### src/rtl/lcdco_bias_cal_ctrl.sv
// Purpose : LC-DCO startup / amplitude calibration; steps the tail-current DAC until the detector reports in-window.
// Latency : outputs registered; bias_code moves one cycle after the CHECK decision, each code held SETTLE_CYC+1 cycles.
// Backpr. : none; start is a pulse honoured in IDLE/LOCKED/FAIL, abort (level) wins over start.
//
// Ports: clk, resetn (sync, active-low), start, abort, amp_lo/amp_hi (async detector flags),
//        bias_en, bias_code[CODE_W], busy, done, fail, step_cnt[6].
// Optional macro LCDCO_CAL_TRACK_EN: periodic re-check while LOCKED (every TRACK_PERIOD cycles).
module lcdco_bias_cal_ctrl #(
    parameter int CODE_W       = 6,
    parameter int CODE_INIT    = 32,
    parameter int SETTLE_CYC   = 64,
    parameter int MAX_STEPS    = 48,
    parameter int TRACK_PERIOD = 1024
) (
    input  logic              clk,
    input  logic              resetn,
    input  logic              start,
    input  logic              abort,
    input  logic              amp_lo,
    input  logic              amp_hi,
    output logic              bias_en,
    output logic [CODE_W-1:0] bias_code,
    output logic              busy,
    output logic              done,
    output logic              fail,
    output logic [5:0]        step_cnt
);
    localparam int TMR_W = (SETTLE_CYC > 2) ? $clog2(SETTLE_CYC) : 1;
    localparam logic [TMR_W-1:0]  TMR_LOAD   = TMR_W'(SETTLE_CYC - 1);
    localparam logic [CODE_W-1:0] CODE_MAX   = '1;
    localparam logic [CODE_W-1:0] CODE_START = CODE_W'(CODE_INIT);
    localparam logic [5:0]        STEP_LIMIT = 6'(MAX_STEPS);

    if (CODE_INIT >= (2 ** CODE_W) || SETTLE_CYC < 4 || TRACK_PERIOD < 1) begin : g_bad_param
        $error("lcdco_bias_cal_ctrl: illegal parameter set");
    end

    typedef enum logic [2:0] {S_IDLE, S_SETTLE, S_CHECK, S_LOCKED, S_FAIL} state_t;

    state_t            state;
    logic [TMR_W-1:0]  timer;
    logic              lo_s1, lo_s2, hi_s1, hi_s2;

    // Two-flop synchronizers for the asynchronous detector flags.
    always_ff @(posedge clk) begin
        if (!resetn) begin
            lo_s1 <= 1'b0;
            lo_s2 <= 1'b0;
            hi_s1 <= 1'b0;
            hi_s2 <= 1'b0;
        end else begin
            lo_s1 <= amp_lo;
            lo_s2 <= lo_s1;
            hi_s1 <= amp_hi;
            hi_s2 <= hi_s1;
        end
    end

    // Step direction: amp_lo dominates when both flags are set.
    logic              want_up, want_dn, at_limit;
    logic [CODE_W-1:0] code_step;
    always_comb begin
        want_up   = lo_s2;
        want_dn   = !lo_s2 && hi_s2;
        at_limit  = want_up ? (bias_code == CODE_MAX) : (bias_code == '0);
        code_step = want_up ? (bias_code + 1'b1) : (bias_code - 1'b1);
    end

`ifdef LCDCO_CAL_TRACK_EN
    localparam int TRK_W = (TRACK_PERIOD > 2) ? $clog2(TRACK_PERIOD) : 1;
    localparam logic [TRK_W-1:0] TRK_LOAD = TRK_W'(TRACK_PERIOD - 1);
    logic [TRK_W-1:0] track_cnt;
    logic             tracking;   // current SETTLE/CHECK pass was started by a tracking re-check
`else
    logic             tracking;
    assign tracking = 1'b0;
`endif

    always_ff @(posedge clk) begin
        if (!resetn) begin
            state     <= S_IDLE;
            timer     <= '0;
            bias_en   <= 1'b0;
            bias_code <= '0;
            busy      <= 1'b0;
            done      <= 1'b0;
            fail      <= 1'b0;
            step_cnt  <= '0;
`ifdef LCDCO_CAL_TRACK_EN
            track_cnt <= '0;
            tracking  <= 1'b0;
`endif
        end else if (abort) begin
            // step_cnt is kept so software can read how far the aborted run got.
            state     <= S_IDLE;
            timer     <= '0;
            bias_en   <= 1'b0;
            bias_code <= '0;
            busy      <= 1'b0;
            done      <= 1'b0;
            fail      <= 1'b0;
`ifdef LCDCO_CAL_TRACK_EN
            tracking  <= 1'b0;
`endif
        end else if (start && (state == S_IDLE || state == S_LOCKED || state == S_FAIL)) begin
            state     <= S_SETTLE;
            timer     <= TMR_LOAD;
            bias_en   <= 1'b1;
            bias_code <= CODE_START;
            busy      <= 1'b1;
            done      <= 1'b0;
            fail      <= 1'b0;
            step_cnt  <= '0;
`ifdef LCDCO_CAL_TRACK_EN
            tracking  <= 1'b0;
`endif
        end else begin
            case (state)
                S_SETTLE: begin
                    if (timer == '0) state <= S_CHECK;
                    else             timer <= timer - 1'b1;
                end
                S_CHECK: begin
                    if (!want_up && !want_dn) begin
                        state <= S_LOCKED;
                        done  <= 1'b1;
                        busy  <= 1'b0;
`ifdef LCDCO_CAL_TRACK_EN
                        track_cnt <= TRK_LOAD;
                        tracking  <= 1'b0;
`endif
                    end else if (at_limit) begin
                        state   <= S_FAIL;
                        fail    <= 1'b1;
                        done    <= 1'b0;
                        busy    <= 1'b0;
                        bias_en <= 1'b0;
                    end else if (tracking) begin
                        // Tracking passes do not consume the calibration step budget.
                        bias_code <= code_step;
                        timer     <= TMR_LOAD;
                        state     <= S_SETTLE;
                    end else if (step_cnt + 6'd1 == STEP_LIMIT) begin
                        // Budget exhausted: count the step but leave the code alone.
                        step_cnt <= step_cnt + 6'd1;
                        state    <= S_FAIL;
                        fail     <= 1'b1;
                        busy     <= 1'b0;
                        bias_en  <= 1'b0;
                    end else begin
                        step_cnt  <= step_cnt + 6'd1;
                        bias_code <= code_step;
                        timer     <= TMR_LOAD;
                        state     <= S_SETTLE;
                    end
                end
`ifdef LCDCO_CAL_TRACK_EN
                S_LOCKED: begin
                    if (track_cnt != '0) begin
                        track_cnt <= track_cnt - 1'b1;
                    end else if (!want_up && !want_dn) begin
                        track_cnt <= TRK_LOAD;
                    end else if (at_limit) begin
                        state   <= S_FAIL;
                        fail    <= 1'b1;
                        done    <= 1'b0;
                        bias_en <= 1'b0;
                    end else begin
                        bias_code <= code_step;
                        timer     <= TMR_LOAD;
                        tracking  <= 1'b1;
                        state     <= S_SETTLE;
                    end
                end
`endif
                default: ;
            endcase
        end
    end
endmodule

### config.mk
export PLATFORM = ihp-sg13g2
export DESIGN_NAME = lcdco_bias_cal_ctrl
export DESIGN_NICKNAME = d
export VERILOG_FILES = /design/src/rtl/lcdco_bias_cal_ctrl.sv
export SDC_FILE = /design/constraint.sdc
export NUM_CORES = 1
export LEC_CHECK = 0
export ABC_AREA = 1
export BUFFER_PORTS_ARGS = -buffer_cell sg13g2_buf_2
export CORE_ASPECT_RATIO = 0.9
export CORE_MARGIN = 20
export CORE_UTILIZATION = 40
export DETAILED_ROUTE_END_ITERATION = 10
export PLACE_DENSITY = 0.69
export REMOVE_ABC_BUFFERS = 1
export SYNTH_ARGS = -nofsm -noshare
export SYNTH_HDL_FRONTEND = slang
export SYNTH_SLANG_ARGS = --single-unit
### constraint.sdc
create_clock -name clk -period 2.6 [get_ports clk]
set_clock_uncertainty 0.15 [all_clocks]
set_input_delay 0 -clock clk [delete_from_list [all_inputs] [get_ports clk]]
set_output_delay 0 -clock clk [all_outputs]
set_load 0.005 [all_outputs]
## Yosys cells after proc, flatten, opt, wreduce, memory -nomap -nowiden

Index checks and enable logic that the tools add are counted.

- Flip-flop bits (word level): 29
- Input port bits: 6
- Output and inout port bits: 16
- Logic and storage cells: 101

- $add $sub $neg: 4
- Equality and inequality tests: 15
- Mux-type cells: 35
- Bitwise operators: 4
- Reduce and logical (&&, ||, !) cells: 29

Operators by type and width:

| cell | count |
|---|---|
| $mux W6 | 15 |
| $ne A3 B3 Y1 const B | 5 |
| $mux W1 | 14 |
| $add A6 B1 Y6 const B | 2 |
| $eq A6 B6 Y1 const B | 2 |
| $logic_not A6 Y1 | 2 |
| $mux W3 | 4 |
| $pmux W6 S2 | 1 |
| $sub A6 B1 Y6 const B | 2 |
| $reduce_and A3 Y1 | 3 |
| $reduce_and A2 Y1 | 4 |
| $reduce_and A4 Y1 | 2 |
| $reduce_bool A2 Y1 | 4 |
| $eq A3 B2 Y1 const B | 2 |
| $ne A2 B2 Y1 const B | 3 |
| $pmux W3 S2 | 1 |
| $reduce_bool A3 Y1 | 2 |
| $reduce_and A5 Y1 | 1 |
| $not A1 Y1 | 4 |
| $reduce_bool A4 Y1 | 1 |
| $eq A3 B1 Y1 const B | 1 |
| $eq A3 B3 Y1 const B | 1 |
| $logic_and A1 B1 Y1 | 3 |
| $logic_not A3 Y1 | 1 |
| other kinds (5) | 7 |

## Longest topological paths before layout

Gate-level depths: netlist of run 1.

- Depth in word-level cells: 7
- Depth in mapped cells: 11
- Gate-level depth less buffers: 11

## Worst setup path before layout of run 1

OpenSTA, ideal clock, no wires.

- Kind: reg2reg
- Start point: reg state[0]
- End point: reg timer[0]
- Library setup time: 124 ps
- Arrival: 877 ps
- Data required time: 2,326 ps
- Setup slack: 1,449 ps
- Cell stages (with the launch flop): 9
- Path buffers: 0
- Period minus slack after synthesis: 1,151 ps
- Cell sequence: dfrbpq_1 > inv_2 > o21ai_1 > nand2_2 > nand2_2 > nor2_1 > nor2_2 > nand3_1 > a21oi_1

- Word-level cells in the longest chain between the ends: 6
- Elaborated cells between the ends (all ways): 16
- Classes of those cells: 8 x eq/ne; 2 x mux; 6 x reduce/logical

Ends and longest elaborated chain:

| element | line | RTL |
|---|---|---|
| start: declaration | 40 | `state_t state;` |
| start signal: assignment | 81 | `state <= S_IDLE;` |
| start signal: assignment | 95 | `state <= S_IDLE;` |
| start signal: assignment | 106 | `state <= S_SETTLE;` |
| $eq A3 B2 Y1 or $logic_not A3 Y1 (tied branches) | 105 | `end else if (start && (state == S_IDLE \|\| state == S_LOCKED \|\| state == S_FAIL)) begin` |
| $logic_or A1 B1 Y1 (2 in series) | 105 |  |
| $logic_and A1 B1 Y1 | 105 |  |
| $ne A3 B3 Y1 (no line) or $reduce_bool A3 Y1 (tied branches) | n/a |  |
| $reduce_and A5 Y1 (no line) | n/a |  |
| end signal: assignment | 121 | `else timer <= timer - 1'b1;` |
| end: declaration | 41 | `logic [TMR_W-1:0] timer;` |

Several ways; a longest one is shown, not always the timed one.
A chain may end at the register's enable or synchronous reset.

## Worst setup path in the final report of run 1

- Start point: reg lo_s2
- End point: reg bias_code[1]

- Word-level cells in the longest chain between the ends: 6
- Elaborated cells between the ends (all ways): 10
- Classes of those cells: 3 x mux; 2 x bitwise; 5 x reduce/logical

Ends and longest elaborated chain:

| element | line | RTL |
|---|---|---|
| start: declaration | 42 | `logic lo_s1, lo_s2, hi_s1, hi_s2;` |
| start signal: assignment | 53 | `lo_s2 <= lo_s1;` |
| $logic_not A1 Y1 | 64, 124 |  |
| $logic_and A1 B1 Y1 | 64 | `want_dn = !lo_s2 && hi_s2;` |
| $logic_not A1 Y1 | 124 | `if (!want_up && !want_dn) begin` |
| $logic_and A1 B1 Y1 | 124 |  |
| $not A1 Y1 (no line) | n/a |  |
| $reduce_and A3 Y1 (no line) | n/a |  |
| end signal: assignment | 140 | `bias_code <= code_step;` |
| end signal: assignment | 152 | `bias_code <= code_step;` |
| end: declaration | 22 | `output logic [CODE_W-1:0] bias_code,` |

Several ways; a longest one is shown, not always the timed one. The select of a mux whose other input is x is not followed.

==> results of run 1 <==
==> flip-flops by register name (all words and copies together) (netlist names), 3 cells and up <==
signal and cells:
step_cnt 6, timer 6, state 3, bias_code 6
==> worst max-delay path, cell delays in order, from the launching register on <==
cell and delay, ps:
dfrbpq_1 220, buf_1 190, nor3_1 70, nand2_1 60, inv_1 40, nor2b_2 100, nand3_1 290, o21ai_1 160
a21oi_1 60
==> power by group through the flow <==
stage          clock network [mW]  registers, mW  logic [mW]
2_1_floorplan                   0          0.630      0.0531
3_3_place_gp                    0          0.630      0.0695
3_5_place_dp                    0          0.631      0.0704
4_1_cts                     0.249          0.624      0.0768
5_1_grt                     0.267          0.624      0.0886
6_report                    0.240          0.624      0.0778
==> layout make-up <==
cell class	instances	area, um^2	area share (%)
Tie cell	29	210	5.62
Clock inverter	3	16.3	0.436
Inverter	39	220	5.86
Multi-Input combinational cell	161	1430	38.1
Sequential cell	29	1420	37.9
Timing Repair Buffer	30	319	8.53
Clock buffer	9	131	3.49
==> cells in the mapped netlist <==
master     n  area (um^2)
nor2b_2    1         12.7
nor2_2     3         32.7
a21oi_1   30          272
nand3_1   14          127
nor2_1    27          196
nand2_1   49          356
buf_1      1         7.26
a221oi_1   1         14.5
nand4_1    3         32.7
nor2b_1    2         18.1
tiehi      1         7.26
nand3b_1   1         12.7
inv_1     35          191
nand2_2    4         43.5
xnor2_1    7          102
a21oi_2    1         14.5
nor3_2     2         32.7
xor2_1     3         43.5
nor3_1     5         45.4
buf_4      1         14.5
inv_2      4         29.0
o21ai_1    8         72.6
dfrbpq_1  29         1420
==> logic make-up after synthesis <==
group,Yosys count,synth area share (%)
AO/OA/AOI/OAI,40,12.1
AND/OR/NAND/NOR,111,29.3
XOR/XNOR,10,4.69
flip-flops,29,45.9
buffers and inverters,41,7.79
other,1,0.234
==> stage by stage <==
stage               worst slack [ps]  area [um^2]  hold slack [ps]  total power [mW]
global route                    1020         3740              123             0.980
finish                          1130         3740              106             0.942
floorplan                       1380         3280            -70.6             0.683
CTS                             1150         3740              112             0.949
global placement                1240         3480            -2.83             0.700
detailed placement              1180         3480            -2.18             0.701
==> worst max path at each step <==
stage / from / end / slack, ps / cells past startpoint
after floorplan: lo_s2$_SDFF_PN0_ / bias_code[0]$_SDFFE_PP0P_ / 1380 / 7
after global placement: lo_s2$_SDFF_PN0_ / bias_code[1]$_SDFFE_PP0P_ / 1240 / 8
after detailed placement: lo_s2$_SDFF_PN0_ / bias_code[0]$_SDFFE_PP0P_ / 1180 / 8
after CTS: lo_s2$_SDFF_PN0_ / bias_code[1]$_SDFFE_PP0P_ / 1150 / 8
after global routing: lo_s2$_SDFF_PN0_ / bias_code[1]$_SDFFE_PP0P_ / 1020 / 8
final: lo_s2$_SDFF_PN0_ / bias_code[1]$_SDFFE_PP0P_ / 1130 / 8
==> layout by cell type (no fill, tap or decap), drive strengths merged <==
cell and count:
xnor2 7, nand2 53, nand3b 1, nand4 3
nand3 14, tiehi 29, o21ai 8, buf 32
a21oi 31, dlygate4sd3 7, a221oi 1, nor3 7
inv 42, nor2 30, nor2b 3, dfrbpq 29
xor2 3
==> layer usage <==
metal | up-vias | wire length (um) | part of all wire (%)
Metal5 | - | 22 | 0.42
Metal2 | 657 | 2650 | 51
Metal3 | 12 | 2510 | 48
Metal4 | 4 | 63 | 1.2
Metal1 | 875 | - | -
==> metrics.cfg, run 1 <==
[worst_setup_path]
end_kind = flop
ff2ff_setup_slack_ps = 1130
startpoint_type = flop
cp.arrival_ps = 1410
critical_path_class = flop to flop
r2r-end = bias_code[1]$_SDFFE_PP0P_
crit_required_ps = 2540
reg2regPathDepth = 8
path_max_fanout = 8
rr_startpoint = lo_s2$_SDFF_PN0_

[grt]
gr-usage-metal4_pct = 0
grt_pass1_wl_um = 8770
grt.busiest_layer = Metal2
grt-ovfl-total = 0
grt_pass1_vias = 1588
metal2_usage_pct = 10.9
grt_use_metal3_pct = 8.43
track_usage_pct = 4.77
antenna_found_initial = 0
grt_start_max_net_pins = 9

[power]
p_clk_share_pct = 25.5
combPwrFrac_pct = 8.3
pwr_density_cell_mw_per_mm2 = 252
p_sw_share_pct = 17.5
p_leak_nw = 235
power.internal_mw = 0.777
power_frac_seq_pct = 66.2
p_sw_mw = 0.165
vdd_ir_drop_max_mv = 5.02

[die]
die_h_um = 123
die_w_um = 133
dieArea_mm2 = 0.0164
core.rowCount = 21
start_util_pct = 42.3
ioPinCount = 22
num_tap_cells = 0
core_area_mm2 = 0.00732

[run]
drv_cap = 0

[route]
dr.pass1.iters = 4
drtAntennaViolNets = 0
post_drt_wl_per_cell_um = 17.5
via_per_inst = 5.16
wl_um = 5250
drcViolationCount = 0
drt_iter0_markers = 104
dr_total_vias = 1548

[placed_design]
io_buffer_count = 21
dp.cells = 281
gp_congestion = 0.496
hpwl_um = 4030

[cells_and_area]
area_growth_pct = 20.9
drive_above_1_share_pct = 15.0
final-instance-count-excl-fill = 300
num_antenna_cells = 0
post-route-util_pct = 51.2
n_fill_cell = 442
fin_nets = 305

[logic_synthesis]
netlist_instances = 232
synth.avg_cell_area_um2 = 13.3
ys_types = 23
syn_area_mm2 = 0.00310
yosys_warnings = 1
ys_ff_latch = 29
ys_seq_area_share_pct = 45.9

[cts]
path_clk_slew_ps = 40
clockRootBuffer = buf_4
clock_latency_ps = 220
htreeDepth = 3
cts_setup_buffers = 0
holdBufCountCts = 7
clock_path_buffers = 2
numCtsBuffers = 9
ctsResizeCount = 0
cts_tree = done
cts_sinks = 29

[timing]
fin_setup_tns_ps = 0
relSlewSlack_pct = 88.3
setup_viol = 0
rsz0062_at_grt = no
fmax_mhz = 680
finalMaxSlewViolations = 0
timing.final.crit_share_pct = 56.5
drv_fanout = 0
tightest_slew_ps = 293
finalHoldViolCount = 0
fin_crit_ps = 1470

[worst_hold_path]
hp-start = hi_s1$_SDFF_PN0_
worstHoldEndpoint = hi_s2$_SDFF_PN0_
hp-class = flop to flop
hold_depth = 2

[outcome]
status = complete, no violations

Power figures use the tool's default switching activity.
==> run 2: changes to the inputs <==
Clock period 2.6 ns to 1.49 ns, I/O delays scaled along.
==> run 2 against run 1 <==
  * Sequential power increased by 75%
  * Clock power increased by 73%
  * Utilization increased by 1.1 points
  * Final cell count increased by 3.3%
  * Clock-buffer cell count did not move
  * Combinational power grew 79%
  * Via count down 1.5%
  * First-iteration DRC count is 45% lower
  * Fmax is 7.4% higher
  * Die area stayed put
  * Wire length is 1.1% higher
  * Critical path type unchanged
==> metrics.cfg, run 2 (same netlist as run 1, synthesis figures left out) <==
[outcome]
status = complete, no violations

[cts]
numCtsBuffers = 9
cts_tree = done
clock_latency_ps = 220
clock_path_buffers = 2
path_clk_slew_ps = 40
clockRootBuffer = buf_4
htreeDepth = 3
cts_sinks = 29

[grt]
grt_pass1_vias = 1585
antenna_found_initial = 0
grt_pass1_wl_um = 8860
grt_start_max_net_pins = 9
track_usage_pct = 4.82
grt-ovfl-total = 0

[cells_and_area]
area_growth_pct = 23.6
layout_commonest_cell = nand2_1
num_antenna_cells = 0
fin_nets = 315
largestRegisters = bias_code: 6 flops, step_cnt: 6 flops, timer: 6 flops
final_cell_mix = nand2_1 (48), inv_1 (38), a21oi_1 (30)
drive_above_1_share_pct = 15.2

[timing]
fmax_mhz = 731
fin_crit_ps = 1370
rsz0062_at_grt = no
finalHoldViolCount = 0
fin_setup_tns_ps = 0
tightest_slew_ps = 279
finalMaxSlewViolations = 0
timing.final.crit_share_pct = 91.8
relSlewSlack_pct = 88.9
setup_viol = 0
drv_fanout = 0
whs_ps = 103

[run]
drv_cap = 0

[worst_setup_path]
path_cells = buf_1, xnor2_1, a21oi_1, nor2_1, nand2_1, nand2_1, nand2_1, nand2_1, a21oi_1
path_max_fanout = 7
end_kind = flop
critical_path_class = flop to flop
cp.arrival_ps = 1320
crit_required_ps = 1440
slowest_delay_ps = 240
cp_common_cell = nand2_1
reg2regPathDepth = 9
startpoint_type = flop
crit_path_top_delay_cell = dfrbpq_1

[route]
wl_um = 5300
dr_wl_metal4_um = 59
drtAntennaViolNets = 0
wl_metal2_um = 2810
post_drt_wl_per_cell_um = 17.1
dr_total_vias = 1525
drcViolationCount = 0
via_per_inst = 4.92
dr.pass1.iters = 4
dr_wl_metal3_um = 2420
drt_iter0_markers = 57

[worst_hold_path]
hold_depth = 2
hp-class = flop to flop

[power]
p_leak_nw = 230
vdd_ir_drop_max_mv = 3.78
pwr_density_cell_mw_per_mm2 = 429

[placed_design]
hpwl_um = 4110
gp_congestion = 0.495
io_buffer_count = 21

[die]
die_h_um = 123
die_w_um = 133
start_util_pct = 42.3
num_tap_cells = 0
dieArea_mm2 = 0.0164
ioPinCount = 22
core.rowCount = 21
core_area_mm2 = 0.00732

[run 2: worst paths after layout]
kind	slack, ps	startpoint	end
max	120	lo_s2$_SDFF_PN0_	bias_code[4]$_SDFFE_PP0P_
min reg2reg	100	hi_s1$_SDFF_PN0_	hi_s2$_SDFF_PN0_
min	100	hi_s1$_SDFF_PN0_	hi_s2$_SDFF_PN0_
max reg2reg	120	lo_s2$_SDFF_PN0_	bias_code[4]$_SDFFE_PP0P_
[run 2: layer usage]
| layer | share of wire [%] | GRT usage [%] | up-vias |
|---|---|---|---|
| Metal5 | 0.19 | 0 | - |
| Metal4 | 1.1 | 0 | 4 |
| Metal2 | 53 | 11.4 | 621 |
| Metal1 | - | - | 883 |
| Metal3 | 46 | 8.21 | 17 |
[run 2: report_power, final]
part / total [mW] / internal, mW / switching [mW]
clock: 0.416 / 0.226 / 0.189
combinational: 0.139 / 0.0548 / 0.0845
sequential: 1.09 / 1.08 / 0.0106
[run 2: repair_timing]
action | in CTS | in global routing
setup buffers | 0 | 7
setup endpoints to repair | 0 | 6
endpoints found under the hold margin | 13 | 0
hold buffers | 7 | 0
gates resized for setup | 0 | 1
[run 2: cell type report]
type                    instances  area, um^2
flip-flops and latches         29        1420
inverters                      39         220
multi-input cells             161        1430
fillers                       448        3490
clock inverters                 3        16.3
repair buffers                 40         399
tie cells                      29         210
clock buffers                   9         131
[run 2: through the flow]
stage          instance area, um^2  total power, mW  cells  setup slack (ps)  util (%)
2_1_floorplan                 3280             1.19    258               275         -
3_3_place_gp                  3510             1.22    284               142      47.9
3_5_place_dp                  3510             1.22    284               105      47.9
4_1_cts                       3770             1.66    303              83.5      51.5
5_1_grt                       3830             1.72    310             0.257      52.3
6_report                      3830             1.64    310               122      52.3
[run 2: worst max-delay path, delay by kind of cell (launching register included)]
family,cells,cell delay [ps]
AND/OR/NAND/NOR,5,300
flip-flops,1,240
XOR/XNOR,1,190
AO/OA/AOI/OAI,2,190
buffers and inverters,1,180
==> run 3: changes to the inputs <==
Settings changed: PLACE_DENSITY 0.69 to 0.7.
Clock period 1.49 ns to 1.6 ns, I/O delays scaled along.
==> run 3 against run 2 <==
  * Final area fell by 2.2%
  * Worst hold slack improved by 0.96 ps
  * Die area did not move
  * First-iteration DRC count fell by 30%
  * Total power fell by 7.1%
  * Fmax fell by 2.6%
==> metrics.cfg, run 3 (same netlist as run 1, synthesis figures left out) <==
[power]
power.total_mw = 1.53
p_leak_nw = 237
vdd_ir_drop_max_mv = 4.43
pwr_density_cell_mw_per_mm2 = 408

[grt]
grt.busiest_layer = Metal2
grt_pass1_vias = 1579
grt_start_max_net_pins = 9
grt-ovfl-total = 0
antenna_found_initial = 0
metal2_usage_pct = 11.6
grt_use_metal3_pct = 7.91
track_usage_pct = 4.77
gr-usage-metal4_pct = 0
grt_pass1_wl_um = 8830

[timing]
finalMaxSlewViolations = 0
finalHoldViolCount = 0
timing.final.crit_share_pct = 87.8
fmax_mhz = 712
whs_ps = 103
finalWorstSetupSlack_ps = 196
setup_viol = 0
fin_crit_ps = 1400
fin_setup_tns_ps = 0
rsz0062_at_grt = no
relSlewSlack_pct = 88.8
drv_fanout = 0
tightest_slew_ps = 282

[die]
ioPinCount = 22
num_tap_cells = 0
dieArea_mm2 = 0.0164
start_util_pct = 42.3
die_h_um = 123
core_area_mm2 = 0.00732
core.rowCount = 21
die_w_um = 133

[placed_design]
gp_congestion = 0.497
place_area_mm2 = 0.00348
hpwl_um = 3970
io_buffer_count = 21
post-place-ws_ps = 246
dp.cells = 281

[cts]
ctsResizeCount = 0
htreeDepth = 3
numCtsBuffers = 9
clock_latency_ps = 220
clock_path_buffers = 2
cts_tree = done
clockRootBuffer = buf_4
path_clk_slew_ps = 40
cts_sinks = 29

[outcome]
status = complete, no violations

[worst_setup_path]
startpoint_type = flop
path_max_fanout = 7
crit_path_top_delay_cell = nand3_1
crit_family = simple AND/OR/NAND/NOR gates
rr_startpoint = bias_code[1]$_SDFFE_PP0P_
cp.arrival_ps = 1350
ff2ff_setup_slack_ps = 200
r2r-end = bias_code[1]$_SDFFE_PP0P_
end_kind = flop
crit_required_ps = 1540
reg2regPathDepth = 9
critical_path_class = flop to flop
crit_buf_inv = 2
setup.worst_path.start = bias_code[1]$_SDFFE_PP0P_
slowest_delay_ps = 280
cp.depth = 9
path_cells = inv_1, nand2_1, nor2_1, nand2_1, inv_1, nor2b_2, nand3_1, o21ai_1, a21oi_1
endpoint = bias_code[1]$_SDFFE_PP0P_

[route]
dr_total_vias = 1509
drcViolationCount = 0
dr.pass1.iters = 4
wl_um = 5100
post_drt_wl_per_cell_um = 17.0
drt_iter0_markers = 40
drtAntennaViolNets = 0
via_per_inst = 5.03

[cells_and_area]
num_antenna_cells = 0
drive_above_1_share_pct = 15.0
final_cell_mix = nand2_1 (49), inv_1 (38), a21oi_1 (30)
final-instance-count-excl-fill = 300
fin_nets = 305
design_area_mm2 = 0.00374
area_growth_pct = 20.9
post-route-util_pct = 51.2
layout_commonest_cell = nand2_1
largestRegisters = bias_code: 6 flops, step_cnt: 6 flops, timer: 6 flops

[run]
drv_cap = 0

[worst_hold_path]
hp-class = flop to flop

## run 3: what timing repair did
action,CTS,global route
hold buffers,7,0
setup buffers,0,0
hold endpoints to repair,11,0
## run 3: where the power goes
part	total [mW]	internal [mW]	switching (mW)
Clock	0.387	0.211	0.176
Sequential	1.01	1.00	0.0105
Combinational	0.125	0.0484	0.0770
Total	1.53	1.26	0.263
## run 3: worst min-delay path, stage by stage, from the launching register on
cell	delay [ps]
dfrbpq_1	170
nand2_1	30
inv_1	20
## run 3: layer usage
| metal | wire length [um] | part of all wire [%] |
|---|---|---|
| Metal2 | 2690 | 53 |
| Metal3 | 2360 | 46 |
| Metal4 | 52 | 1.0 |
| Metal5 | 0 | 0 |
## run 3: area by class of cell
cell class | count | area [um^2]
Multi-Input combinational cell | 161 | 1430
Fill cell | 437 | 3570
Timing Repair Buffer | 30 | 319
Clock buffer | 9 | 131
Inverter | 39 | 220
Sequential cell | 29 | 1420
Tie cell | 29 | 210
Clock inverter | 3 | 16.3
## run 3: how the worst min path moves through the flow
stage | startpoint | depth (start not counted) | endpoint
global route | lo_s1$_SDFF_PN0_ | 2 | lo_s2$_SDFF_PN0_
CTS | lo_s1$_SDFF_PN0_ | 2 | lo_s2$_SDFF_PN0_
finish | lo_s1$_SDFF_PN0_ | 2 | lo_s2$_SDFF_PN0_
floorplan | resetn | 2 | hi_s1$_SDFF_PN0_
global placement | amp_lo | 3 | lo_s1$_SDFF_PN0_
detailed placement | amp_lo | 3 | lo_s1$_SDFF_PN0_
